**src/rtl/rv32i_boot_ctrl.sv**
```systemverilog
// Boot sequencer for rv32i_cpu: streams a program into memory, releases the CPU, then watches for halt/timeout.
// Optional feature: define BOOT_CHECKSUM_EN to accumulate a modulo-2^32 sum of loaded words on checksum.
module rv32i_boot_ctrl #(
  parameter logic [31:0] BASE_ADDR   = 32'h0000_0000,
  parameter int unsigned HALT_CYCLES = 2,
  parameter int unsigned TIMEOUT     = 1000000
) (
  input  logic        clk,
  input  logic        reset,
  input  logic        start,
  input  logic        abort,
  input  logic [15:0] load_words,
  input  logic        s_valid,
  input  logic [7:0]  s_data,
  output logic        s_ready,
  output logic        cpu_reset,
  input  logic [31:0] cpu_pc,
  input  logic        cpu_mem_we,
  input  logic [31:0] cpu_mem_addr,
  input  logic [31:0] cpu_mem_wdata,
  input  logic [3:0]  cpu_mem_wmask,
  output logic        mem_we,
  output logic [31:0] mem_addr,
  output logic [31:0] mem_wdata,
  output logic [3:0]  mem_wmask,
  output logic [1:0]  state,
  output logic        done,
  output logic        timeout,
  output logic [31:0] halt_pc,
  output logic [31:0] cycle_count,
  output logic [31:0] checksum
);

  typedef enum logic [1:0] {
    IDLE = 2'd0,
    LOAD = 2'd1,
    RUN  = 2'd2,
    HALT = 2'd3
  } state_t;

  state_t      cur_state;
  state_t      next_state;

  logic [15:0] load_words_q;
  logic [15:0] word_cnt;
  logic [1:0]  byte_idx;
  logic [23:0] asm_q;
  logic        wr_valid;
  logic [31:0] wr_data;
  logic [31:0] wr_addr;

  logic [31:0] prev_pc;
  logic        pc_valid;
  logic [31:0] stable_cnt;

  logic        start_ok;
  logic        accept;
  logic        last_byte;
  logic        load_done;
  logic        pc_halt;
  logic        run_timeout;

  assign start_ok    = start && !abort && (cur_state == IDLE || cur_state == HALT);
  assign accept      = s_valid && s_ready && (cur_state == LOAD);
  assign last_byte   = accept && (byte_idx == 2'd3) &&
                       (({1'b0, word_cnt} + 17'd1) == {1'b0, load_words_q});
  assign load_done   = wr_valid && (word_cnt == load_words_q);
  assign pc_halt     = (cur_state == RUN) && pc_valid && (stable_cnt == HALT_CYCLES);
  assign run_timeout = (cur_state == RUN) && (cycle_count == 32'(TIMEOUT - 1));
  assign state       = cur_state;

  // cpu_reset is registered from next_state so it always equals (state != RUN)
  always_ff @(posedge clk or posedge reset) begin
    if (reset) begin
      cur_state <= IDLE;
      cpu_reset <= 1'b1;
    end else begin
      cur_state <= next_state;
      cpu_reset <= (next_state != RUN);
    end
  end

  always_comb begin
    next_state = cur_state;
    if (abort) begin
      next_state = IDLE;
    end else begin
      case (cur_state)
        IDLE, HALT: if (start) next_state = (load_words != 16'd0) ? LOAD : RUN;
        LOAD:       if (load_done) next_state = RUN;
        RUN:        if (pc_halt || run_timeout) next_state = HALT;
        default:    next_state = IDLE;
      endcase
    end
  end

  always_comb begin
    mem_we    = 1'b0;
    mem_addr  = 32'h0;
    mem_wdata = 32'h0;
    mem_wmask = 4'h0;
    done      = (cur_state == HALT);
    case (cur_state)
      LOAD: begin
        if (wr_valid) begin
          mem_we    = 1'b1;
          mem_addr  = wr_addr;
          mem_wdata = wr_data;
          mem_wmask = 4'hF;
        end
      end
      RUN: begin
        mem_we    = cpu_mem_we;
        mem_addr  = cpu_mem_addr;
        mem_wdata = cpu_mem_wdata;
        mem_wmask = cpu_mem_wmask;
      end
      default: ;
    endcase
  end

  // Byte assembly; lane 3 completes a word which is written on the following cycle
  always_ff @(posedge clk or posedge reset) begin
    if (reset) begin
      s_ready      <= 1'b0;
      load_words_q <= 16'h0;
      word_cnt     <= 16'h0;
      byte_idx     <= 2'd0;
      asm_q        <= 24'h0;
      wr_valid     <= 1'b0;
      wr_data      <= 32'h0;
      wr_addr      <= 32'h0;
    end else begin
      wr_valid <= 1'b0;
      if (abort) begin
        s_ready  <= 1'b0;
        byte_idx <= 2'd0;
      end else if (start_ok) begin
        load_words_q <= load_words;
        word_cnt     <= 16'h0;
        byte_idx     <= 2'd0;
        s_ready      <= (load_words != 16'd0);
      end else if (accept) begin
        byte_idx <= byte_idx + 2'd1;
        case (byte_idx)
          2'd0: asm_q[7:0]   <= s_data;
          2'd1: asm_q[15:8]  <= s_data;
          2'd2: asm_q[23:16] <= s_data;
          default: begin
            wr_valid <= 1'b1;
            wr_data  <= {s_data, asm_q};
            wr_addr  <= BASE_ADDR + {14'h0, word_cnt, 2'b00};
            word_cnt <= word_cnt + 16'd1;
          end
        endcase
        if (last_byte) s_ready <= 1'b0;
      end
    end
  end

  // Halt detection: the first RUN cycle only seeds prev_pc
  always_ff @(posedge clk or posedge reset) begin
    if (reset) begin
      cycle_count <= 32'h0;
      timeout     <= 1'b0;
      halt_pc     <= 32'h0;
      prev_pc     <= 32'h0;
      pc_valid    <= 1'b0;
      stable_cnt  <= 32'h0;
    end else if (abort) begin
      timeout    <= 1'b0;
      pc_valid   <= 1'b0;
      stable_cnt <= 32'h0;
    end else if (start_ok) begin
      cycle_count <= 32'h0;
      timeout     <= 1'b0;
      pc_valid    <= 1'b0;
      stable_cnt  <= 32'h0;
    end else if (cur_state == RUN) begin
      prev_pc  <= cpu_pc;
      pc_valid <= 1'b1;
      if (pc_valid) stable_cnt <= (cpu_pc == prev_pc) ? stable_cnt + 32'd1 : 32'h0;
      if (next_state == RUN) cycle_count <= cycle_count + 32'd1;
      if (next_state == HALT) begin
        halt_pc <= cpu_pc;
        timeout <= run_timeout && !pc_halt;
      end
    end
  end

`ifdef BOOT_CHECKSUM_EN
  always_ff @(posedge clk or posedge reset) begin
    if (reset) begin
      checksum <= 32'h0;
    end else if (start_ok) begin
      checksum <= 32'h0;
    end else if (cur_state == LOAD && wr_valid) begin
      checksum <= checksum + wr_data;
    end
  end
`else
  assign checksum = 32'h0;
`endif

endmodule

```
**config.mk**
```make
export PLATFORM = asap7
export DESIGN_NAME = rv32i_boot_ctrl
export DESIGN_NICKNAME = d
export VERILOG_FILES = /design/src/rtl/rv32i_boot_ctrl.sv
export SDC_FILE = /design/constraint.sdc
export NUM_CORES = 1
export LEC_CHECK = 0
export ABC_AREA = 1
export BUFFER_PORTS_ARGS = -buffer_cell BUFx2_ASAP7_75t_R
export CAP_MARGIN = 40
export CORE_MARGIN = 1.2
export CORE_UTILIZATION = 35
export CORNER = TC
export CTS_CLUSTER_DIAMETER = 15
export CTS_CLUSTER_SIZE = 16
export DETAILED_ROUTE_END_ITERATION = 6
export SYNTH_ARGS = -nofsm -noshare
export SYNTH_HDL_FRONTEND = slang
export SYNTH_SLANG_ARGS = --single-unit
```
**constraint.sdc**
```tcl
# times in ps, capacitances in fF
create_clock -name clk -period 1810 [get_ports clk]
set_clock_uncertainty 20 [all_clocks]
set_input_delay 90.5 -clock clk [delete_from_list [all_inputs] [get_ports clk]]
set_output_delay 90.5 -clock clk [all_outputs]
set_load 2 [all_outputs]
```
==> flow_metrics.env, run 1 <==
export IMPL_status="completed"
export IMPL_synth_top_cell_by_area="DFFASRHQNx1_ASAP7_75t_R"
export IMPL_drt_pass1_iterations=4
export IMPL_first_iter_violations=308
export IMPL_unrepaired_setup_endpoints_after_global_routing="false"
export IMPL_critical_path_startpoint_type="flip-flop"
export IMPL_grt_pass1_wl_mm=7.90
export IMPL_ff2ff_setup_slack_ps=1248
export IMPL_hold_path_startpoint="load_words[4]"
export IMPL_ys_dominant_reg_cell="DFFASRHQNx1_ASAP7_75t_R"
export IMPL_root_buffer="BUFx8_ASAP7_75t_R"
export IMPL_global_route_overflow_total=0
export IMPL_setup_worst_path_end_class="primary output"
export IMPL_cpPeakStageDelay_ps=130
export IMPL_diodes=0
export IMPL_drt_drc_violations_left=0
export IMPL_rr_startpoint="state[0]$_DFF_PP0_"
export IMPL_finalHoldViolCount=0
export IMPL_tightest_slew_ps=245
export IMPL_num_vias=15800
export IMPL_critical_path_cell_count=5
export IMPL_numPortBuffers=268
export IMPL_cp_data_required_time_ps=1700
export IMPL_htreeDepth=1
export IMPL_final_layout_size_suffix_gt1_share_pct=24.1
export IMPL_synth_most_common_cell="INVx1_ASAP7_75t_R"
export IMPL_layout_area_overhead_vs_synth_pct=17.2
export IMPL_tritoncts="done"
export IMPL_drv_slew=0
export IMPL_die_area_um2=740
export IMPL_hpwlAfterDp_mm=3.83
export IMPL_worst_hold_path_endpoint="load_words_q[4]$_DFFE_PP0P_"
export IMPL_row_count=91
export IMPL_drv_cap=0
export IMPL_post_synth_cell_area_avg_um2=0.133
export IMPL_hold_class="in -> reg"
export IMPL_yosysTopAreaCellShare_pct=42.5
export IMPL_yosysSeqAreaShare_pct=42.5
export IMPL_gpl_final_weighted_congestion=0.560
export IMPL_antenna_left=0
export IMPL_vertical_extent_of_the_die_um=27.2
export IMPL_worstReg2RegEnd="stable_cnt[0]$_DFFE_PP0P_"
export IMPL_crit_slowest_cell="DFFASRHQNx1_ASAP7_75t_R"
export IMPL_ys_warn_count=1
export IMPL_r2r_depth=8
export IMPL_critical_path_max_fanout=54
export IMPL_timing_critical_path_max_delay_family="flip-flops"
export IMPL_post_synth_main_area_contributors="DFFASRHQNx1_ASAP7_75t_R (42%), AO21x1_ASAP7_75t_R (6.1%), NOR2x1_ASAP7_75t_R (5.6%), AND3x1_ASAP7_75t_R (5.5%), INVx1_ASAP7_75t_R (5.4%)"
export IMPL_floorplan_initialDensity_pct=35.4
export IMPL_timing_worst_setup_path_type="reg -> out"
export IMPL_worstPathBufferInverterCount=3
export IMPL_routed_wl_mm=5.20
export IMPL_fin_tns_setup_ps=0
export IMPL_cts_made_buffers=19
export IMPL_gr_usage_all_layers_pct=8.19
export IMPL_clk_transition_reported_paths_ps=14
export IMPL_cp_data_arrival_time_ps=462
export IMPL_fmax_ghz=1.75
export IMPL_powerDensity_nw_per_um2=1620
export IMPL_fin_crit_ps=573
export IMPL_die_x_um=27.2
export IMPL_clk_path_buf_depth=3
export IMPL_worstHoldPathCells=2
export IMPL_vias_in_the_first_global_route=14600
export IMPL_syn_inst=1624
export IMPL_final_fill_count=3035
export IMPL_finalSetupViolCount=0
export IMPL_tcrit_tclk_final_pct=31.6
export IMPL_post_drt_via_cell_ratio=6.96
export IMPL_vdd_drop_max_mv=0.770
export IMPL_top_level_ports=301
export IMPL_synthTopCellsByCount="INVx1_ASAP7_75t_R (264), DFFASRHQNx1_ASAP7_75t_R (241), AO21x1_ASAP7_75t_R (150)"
export IMPL_ys_async_sr_fraction_pct=100
export IMPL_holdWs_ps=4.16
export IMPL_clock_sinks=241
export IMPL_cts_resized_gates=0
export IMPL_clk_insertion_delay_late_ps=91
export IMPL_largest_net_degree_at_the_start_of_global_routing=62
export IMPL_fin_nets=2220
export IMPL_detailed_route_wire_length_per_cell_um=2.29
export IMPL_synth_seq_cells=241
export IMPL_cellLeakagePower_nw=187
export IMPL_synth_distinct_cells=35
export IMPL_core_um2=608
export IMPL_slew_headroom_pct=23.5
export IMPL_total_standard_cell_area_after_synthesis_um2=215
export IMPL_timing_critical_path_cells="NAND2x2 > INVx1 > BUFx3 > AO32x1 > BUFx2"
[layout by cell type, fill, tap and decap left out, types with 31 or more instances in the layout]
master / instances
AO21x1_ASAP7_75t_R: 150
NAND3x1_ASAP7_75t_R: 50
TIELOx1_ASAP7_75t_R: 32
AND3x1_ASAP7_75t_R: 135
AO22x1_ASAP7_75t_R: 31
DFFASRHQNx1_ASAP7_75t_R: 241
AND4x1_ASAP7_75t_R: 41
AND2x2_ASAP7_75t_R: 74
BUFx2_ASAP7_75t_R: 270
XOR2x2_ASAP7_75t_R: 36
TIEHIx1_ASAP7_75t_R: 241
NAND2x1_ASAP7_75t_R: 125
NOR2x1_ASAP7_75t_R: 137
AO32x1_ASAP7_75t_R: 51
INVx1_ASAP7_75t_R: 262
[flip-flops by register name (all words and copies together) (netlist names), 16 cells and up]
name          flops
cycle_count      32
halt_pc          32
prev_pc          32
stable_cnt       32
wr_data          32
asm_q            24
load_words_q     16
word_cnt         16
wr_addr          16
[what timing repair did]
action                                 CTS  global route
setup buffers                            0             0
hold buffers                             2             0
endpoints found under the hold margin    2             0
[cells by family after synthesis]
family	Yosys count	synth area share, %
xor gates and xnor gates	65	4.84
and+or+nand+nor	631	28.6
DFF	241	42.5
other	2	0.0407
buffers and inverters	382	9.47
AOI/OAI and AO/OA	303	14.6
[layer usage]
metal / vias up / track usage (%) / wire (µm)
M6: 0 / 0 / 0
M1: 5942 / - / -
M3: 878 / 17.8 / 2640
M5: 0 / 1.60 / 171
M2: 8796 / 18.6 / 1970
M4: 208 / 1.69 / 411
M7: - / 0 / 0
[how the worst max path moves through the flow]
stage	start	to	slack, ps
3_5_place_dp	state[0]$_DFF_PP0_	stable_cnt[0]$_DFFE_PP0P_	1250
4_1_cts	state[0]$_DFF_PP0_	mem_wdata[11]	1236
2_1_floorplan	reset	cpu_reset$_DFF_PP1_	785
3_3_place_gp	state[0]$_DFF_PP0_	cycle_count[24]$_DFFE_PP0P_	1241
6_report	state[0]$_DFF_PP0_	mem_wdata[2]	1237
5_1_grt	state[0]$_DFF_PP0_	mem_wdata[2]	1214
[area by class of cell]
type,count,area [µm²],share of cell area (%)
tie cells,273,11.9,4.73
clock inverters,3,0.598,0.237
well taps,182,5.31,2.10
repair buffers,288,22.2,8.80
clock buffers,19,5.66,2.24
flip-flops and latches,241,91.4,36.2
inverters,268,11.9,4.70
multi-input cells,999,103,41.0
[where the power goes]
part | switching [mW] | leakage, nW | internal [mW]
logic | 0.0649 | 142 | 0.0593
registers | 0.0142 | 36.2 | 0.144
clock network | 0.0596 | 9.41 | 0.0674
[metrics by stage]
| stage | instances | total power [mW] | cell area (µm²) | util [%] | setup slack (ps) |
|---|---|---|---|---|---|
| floorplan | 1895 | 0.254 | 227 | - | 785 |
| global placement | 2246 | 0.283 | 245 | 40.3 | 1241 |
| detailed placement | 2249 | 0.285 | 246 | 40.5 | 1250 |
| CTS | 2273 | 0.412 | 252 | 41.5 | 1236 |
| global route | 2273 | 0.424 | 252 | 41.5 | 1214 |
| finish | 2273 | 0.409 | 252 | 41.5 | 1237 |
Note: power is estimated with default switching activity, not from simulation.
==> run 2: changes to the inputs <==
ABC_AREA = 0   (was 1)
clock period = 466 ps   (was 1810 ps; I/O delays follow)
==> flow_metrics.env, run 2 <==
export IMPL_setup_worst_path_end_class="flip-flop"
export IMPL_layout_area_seq_um2=91.4
export IMPL_critical_path_max_fanout=23
export IMPL_ys_dominant_reg_cell="DFFASRHQNx1_ASAP7_75t_R"
export IMPL_post_synth_cell_area_avg_um2=0.145
export IMPL_die_area_um2=668
export IMPL_finalSetupViolCount=0
export IMPL_powerDensity_nw_per_um2=7480
export IMPL_detailed_route_wire_length_per_cell_um=2.23
export IMPL_multi_input_comb_area_um2=85.6
export IMPL_status="completed"
export IMPL_clk_path_buf_depth=3
export IMPL_finalHoldViolCount=0
export IMPL_synth_distinct_cells=34
export IMPL_synth_top_cell_by_area="DFFASRHQNx1_ASAP7_75t_R"
export IMPL_ys_warn_count=1
export IMPL_cp_data_arrival_time_ps=508
export IMPL_routed_wl_mm=4.98
export IMPL_fmax_ghz=2.21
export IMPL_clock_sinks=241
export IMPL_post_drt_via_cell_ratio=6.94
export IMPL_wl_m2_mm=1.95
export IMPL_syn_inst=1329
export IMPL_core_um2=543
export IMPL_drt_pass1_iterations=4
export IMPL_post_synth_main_area_contributors="DFFASRHQNx1_ASAP7_75t_R (48%), OA21x2_ASAP7_75t_R (8.6%), NAND2x1_ASAP7_75t_R (7.3%), BUFx2_ASAP7_75t_R (4.5%), XNOR2x2_ASAP7_75t_R (4.3%)"
export IMPL_synth_most_common_cell="DFFASRHQNx1_ASAP7_75t_R"
export IMPL_final_layout_size_suffix_gt1_share_pct=43.3
export IMPL_wl_m3_mm=2.34
export IMPL_layout_area_overhead_vs_synth_pct=29.6
export IMPL_die_x_um=25.8
export IMPL_clk_insertion_delay_late_ps=93
export IMPL_numPortBuffers=268
export IMPL_global_route_overflow_total=0
export IMPL_total_standard_cell_area_after_synthesis_um2=192
export IMPL_top_level_ports=301
export IMPL_vertical_extent_of_the_die_um=25.8
export IMPL_most_common_layout_cells="BUFx2_ASAP7_75t_R (530), DFFASRHQNx1_ASAP7_75t_R (241), TIEHIx1_ASAP7_75t_R (241), OA21x2_ASAP7_75t_R (162), NAND2x1_ASAP7_75t_R (161)"
export IMPL_final_fill_count=2697
export IMPL_first_iter_violations=410
export IMPL_timing_worst_setup_path_type="reg -> reg"
export IMPL_gr_usage_all_layers_pct=8.72
export IMPL_postLayoutCoreUtil_pct=45.9
export IMPL_gpl_final_weighted_congestion=0.564
export IMPL_largest_net_degree_at_the_start_of_global_routing=88
export IMPL_grt_pass1_wl_mm=7.66
export IMPL_yosysSeqAreaShare_pct=47.5
export IMPL_yosysTopAreaCellShare_pct=47.5
export IMPL_drv_slew=0
export IMPL_cellLeakagePower_nw=189
export IMPL_vdd_drop_max_mv=3.52
export IMPL_synthTopCellsByCount="DFFASRHQNx1_ASAP7_75t_R (241), OA21x2_ASAP7_75t_R (162), NAND2x1_ASAP7_75t_R (161)"
export IMPL_fin_crit_ps=452
export IMPL_floorplan_initialDensity_pct=35.4
export IMPL_root_buffer="BUFx8_ASAP7_75t_R"
export IMPL_slew_headroom_pct=44.0
export IMPL_ys_async_sr_fraction_pct=100
export IMPL_num_vias=15500
export IMPL_synth_seq_cells=241
export IMPL_row_count=86
export IMPL_fin_nets=2197
export IMPL_tightest_slew_ps=179
export IMPL_critical_path_startpoint_type="flip-flop"
export IMPL_drv_cap=0
export IMPL_cp_data_required_time_ps=523
export IMPL_tritoncts="done"
export IMPL_m4_wirelength_um=505
export IMPL_hold_class="in -> reg"
export IMPL_cts_made_buffers=19
export IMPL_clk_transition_reported_paths_ps=15
export IMPL_antenna_left=0
export IMPL_tcrit_tclk_final_pct=96.9
export IMPL_drt_drc_violations_left=0
export IMPL_hpwlAfterDp_mm=3.39
export IMPL_final_common_cell="BUFx2_ASAP7_75t_R"
export IMPL_htreeDepth=1
export IMPL_unrepaired_setup_endpoints_after_global_routing="false"
export IMPL_vias_in_the_first_global_route=14000
export IMPL_fin_tns_setup_ps=0
export IMPL_diodes=0
## run 2: cells by family (layout without fill, tap and decap cells)
group,after synthesis,in the layout,share of synthesized area [%]
AOI/OAI and AO/OA,339,339,19.4
xor gates and xnor gates,65,65,5.42
buffers and inverters,268,735,7.95
DFF,241,241,47.5
other,2,273,0.0455
and+or+nand+nor,414,414,19.7
## run 2: metrics by stage
step | hold slack [ps] | worst slack [ps] | cell area (µm²) | cells | total power [mW]
floorplan | 14.0 | 45.4 | 204 | 1600 | 1.17
global placement | 24.7 | 42.2 | 224 | 1956 | 1.30
detailed placement | 24.7 | 34.0 | 224 | 1956 | 1.30
CTS | 0.0256 | 21.0 | 249 | 2235 | 1.87
global route | 0.192 | 5.53 | 249 | 2239 | 1.93
finish | 2.58 | 14.4 | 249 | 2239 | 1.86
## run 2: where the power goes
group	internal, mW	switching, mW	leakage (nW)
sequential	0.639	0.0943	40.4
clock	0.260	0.222	9.21
combinational	0.376	0.273	139
total	1.27	0.589	189
## run 2: path summary, 6_finish.rpt
kind	slack, ps	start	to	cells past startpoint
worst min-delay path	3	load_words[5]	load_words_q[5]$_DFFE_PP0P_	6
worst max-delay path	14	cycle_count[8]$_DFFE_PP0P_	halt_pc[8]$_DFFE_PP0P_	9
max in group asynchronous	342	reset	stable_cnt[3]$_DFFE_PP0P_	6
min in group asynchronous	4	reset	stable_cnt[5]$_DFFE_PP0P_	6
worst max register to register	14	cycle_count[8]$_DFFE_PP0P_	halt_pc[8]$_DFFE_PP0P_	9
worst min register to register	38	wr_addr[12]$_DFFE_PP0P_	wr_addr[12]$_DFFE_PP0P_	1
## run 2: critical path, stage by stage, from the launching register on
cell and delay (ps):
DFFASRHQNx1_ASAP7_75t_R 80, AND4x1_ASAP7_75t_R 37, AND5x1_ASAP7_75t_R 43, AND4x1_ASAP7_75t_R 41, AOI22x1_ASAP7_75t_R 28, AND2x2_ASAP7_75t_R 34, AO21x1_ASAP7_75t_R 53, BUFx6f_ASAP7_75t_R 43
OA21x2_ASAP7_75t_R 32, BUFx2_ASAP7_75t_R 18
## run 2: timing repair
action | CTS | global route
gates resized for setup | 1 | 0
endpoints found under the setup margin | 22 | 0
setup buffers | 0 | 0
hold buffers | 258 | 4
endpoints found under the hold margin | 253 | 4
## run 2: metal layers
metal  up-vias  track usage, %  share of wire (%)
M1        5690               -                  -
M2        8668            21.4                 39
M3         998            17.1                 47
M4         178            2.15                 10
M5           2            2.00                3.6
M6           0               0                  0
M7           -               0                  0
## run 2: cell type report
class | instances | area share, %
flip-flops and latches | 241 | 36.7
multi-input cells | 818 | 34.4
repair buffers | 567 | 17.1
tie cells | 273 | 4.79
inverters | 147 | 2.63
clock buffers | 19 | 2.27
well taps | 172 | 2.01
clock inverters | 2 | 0.181
==> run 3: changes to the inputs <==
==> constraint.sdc (replaced) <==
# times in ps, capacitances in fF
create_clock -name clk -period 466 [get_ports clk]
set_clock_uncertainty 20 [all_clocks]
set_input_delay 93.2 -clock clk [delete_from_list [all_inputs] [get_ports clk]]
set_output_delay 93.2 -clock clk [all_outputs]
set_load 2 [all_outputs]
==> flow_metrics.env, run 3 (synthesized netlist as in run 2, its figures left out) <==
export IMPL_clock_sinks=241
export IMPL_num_vias=14200
export IMPL_die_x_um=25.8
export IMPL_most_common_layout_cells="BUFx2_ASAP7_75t_R (269), DFFASRHQNx1_ASAP7_75t_R (241), TIEHIx1_ASAP7_75t_R (241), OA21x2_ASAP7_75t_R (162), NAND2x1_ASAP7_75t_R (161)"
export IMPL_setup_worst_path_end_class="primary output"
export IMPL_floorplan_initialDensity_pct=35.4
export IMPL_hpwlAfterDp_mm=3.37
export IMPL_clk_path_buf_depth=3
export IMPL_routed_wl_mm=4.61
export IMPL_first_iter_violations=388
export IMPL_worstHoldPathCells=2
export IMPL_wl_m3_mm=2.13
export IMPL_unrepaired_setup_endpoints_after_global_routing="false"
export IMPL_die_area_um2=668
export IMPL_worst_hold_path_endpoint="load_words_q[8]$_DFFE_PP0P_"
export IMPL_fmax_ghz=2.23
export IMPL_hold_path_startpoint="load_words[8]"
export IMPL_hold_class="in -> reg"
export IMPL_ff2ff_setup_slack_ps=43
export IMPL_clk_transition_reported_paths_ps=14
export IMPL_root_buffer="BUFx8_ASAP7_75t_R"
export IMPL_global_route_overflow_total=0
export IMPL_largest_net_degree_at_the_start_of_global_routing=74
export IMPL_vdd_drop_max_mv=2.84
export IMPL_row_count=86
export IMPL_drt_pass1_iterations=4
export IMPL_drv_slew=0
export IMPL_post_dp_cell_area_um2=224
export IMPL_tightest_slew_ps=221
export IMPL_critical_path_max_fanout=53
export IMPL_drv_cap=0
export IMPL_grt_pass1_wl_mm=7.03
export IMPL_core_um2=543
export IMPL_finalInstanceArea_um2=230
export IMPL_post_place_cells=1954
export IMPL_antenna_left=0
export IMPL_finalHoldViolCount=0
export IMPL_vertical_extent_of_the_die_um=25.8
export IMPL_tritoncts="done"
export IMPL_timing_worst_setup_path_type="reg -> out"
export IMPL_rr_startpoint="cycle_count[1]$_DFFE_PP0P_"
export IMPL_final_fill_count=2707
export IMPL_worstReg2RegEnd="cycle_count[31]$_DFFE_PP0P_"
export IMPL_final_common_cell="BUFx2_ASAP7_75t_R"
export IMPL_tcrit_tclk_final_pct=96.1
export IMPL_fin_tns_setup_ps=0
export IMPL_powerDensity_nw_per_um2=7720
export IMPL_cts_made_buffers=19
export IMPL_layout_area_overhead_vs_synth_pct=19.7
export IMPL_slew_headroom_pct=31.0
export IMPL_p_total_mw=1.78
export IMPL_gpl_final_weighted_congestion=0.552
export IMPL_postLayoutCoreUtil_pct=42.4
export IMPL_vias_in_the_first_global_route=12800
export IMPL_numPortBuffers=268
export IMPL_m4_wirelength_um=480
export IMPL_finalNonFillerCells=1978
export IMPL_drt_drc_violations_left=0
export IMPL_status="completed"
export IMPL_detailed_route_wire_length_per_cell_um=2.33
export IMPL_diodes=0
export IMPL_clk_insertion_delay_late_ps=89
export IMPL_cp_data_required_time_ps=353
export IMPL_final_layout_size_suffix_gt1_share_pct=35.0
export IMPL_topRoutingLayerUsed="M5"
export IMPL_gr_usage_all_layers_pct=8.03
export IMPL_critical_path_startpoint_type="flip-flop"
export IMPL_cp_data_arrival_time_ps=335
export IMPL_wl_m2_mm=1.83
export IMPL_fin_crit_ps=448
export IMPL_r2r_depth=7
export IMPL_finalSetupViolCount=0
export IMPL_top_level_ports=301
export IMPL_htreeDepth=1
export IMPL_post_drt_via_cell_ratio=7.18
export IMPL_cellLeakagePower_nw=170
export IMPL_fin_nets=1935
==> run 3: layout make-up <==
cell class	instances	area (µm²)	area share (%)
clock buffers	19	5.66	2.46
clock inverters	3	0.583	0.253
inverters	147	6.55	2.84
multi-input cells	818	85.7	37.2
flip-flops and latches	241	91.4	39.7
well taps	172	5.02	2.18
tie cells	273	11.9	5.19
repair buffers	305	23.5	10.2
==> run 3: worst max path at each step <==
stage / from / end / depth (start not counted)
finish: state[0]$_DFF_PP0_ / mem_wdata[14] / 5
global route: state[0]$_DFF_PP0_ / mem_wdata[8] / 5
CTS: state[1]$_DFF_PP0_ / mem_wmask[2] / 5
detailed placement: state[0]$_DFF_PP0_ / stable_cnt[25]$_DFFE_PP0P_ / 8
global placement: load_words[15] / cycle_count[4]$_DFFE_PP0P_ / 8
floorplan: reset / cpu_reset$_DFF_PP1_ / 1
==> run 3: metrics by stage <==
stage	hold slack [ps]	worst slack, ps
CTS	0.702	6.61
global placement	38.5	47.0
detailed placement	39.1	44.9
global route	2.46	6.71
finish	9.69	18.2
floorplan	36.0	45.2
==> run 3: critical path: stages, from the launching register on <==
cell and delay [ps]:
DFFASRHQNx1_ASAP7_75t_R 67, INVx1_ASAP7_75t_R 34, AND3x1_ASAP7_75t_R 33, BUFx6f_ASAP7_75t_R 37
AO32x1_ASAP7_75t_R 40, BUFx2_ASAP7_75t_R 23
==> run 3: routing by layer <==
| layer | global-route usage [%] | vias to the layer above |
|---|---|---|
| M7 | 0 | - |
| M6 | 0 | 0 |
| M5 | 1.95 | 0 |
| M4 | 2.48 | 160 |
| M3 | 15.5 | 914 |
| M2 | 19.5 | 7965 |
| M1 | - | 5167 |
==> run 3: repair_timing <==
| item | CTS | global route |
|---|---|---|
| endpoints found under the hold margin | 0 | 3 |
| setup buffers | 1 | 0 |
| hold buffers | 0 | 1 |
| resized for setup | 2 | 3 |
| pin swaps | 0 | 1 |
| setup endpoints to repair | 53 | 5 |
==> run 3: power by group <==
group | total, mW | internal, mW | switching, mW | leakage (nW)
clock | 0.488 | 0.262 | 0.227 | 9.40
sequential | 0.732 | 0.639 | 0.0935 | 40.4
combinational | 0.558 | 0.312 | 0.246 | 120
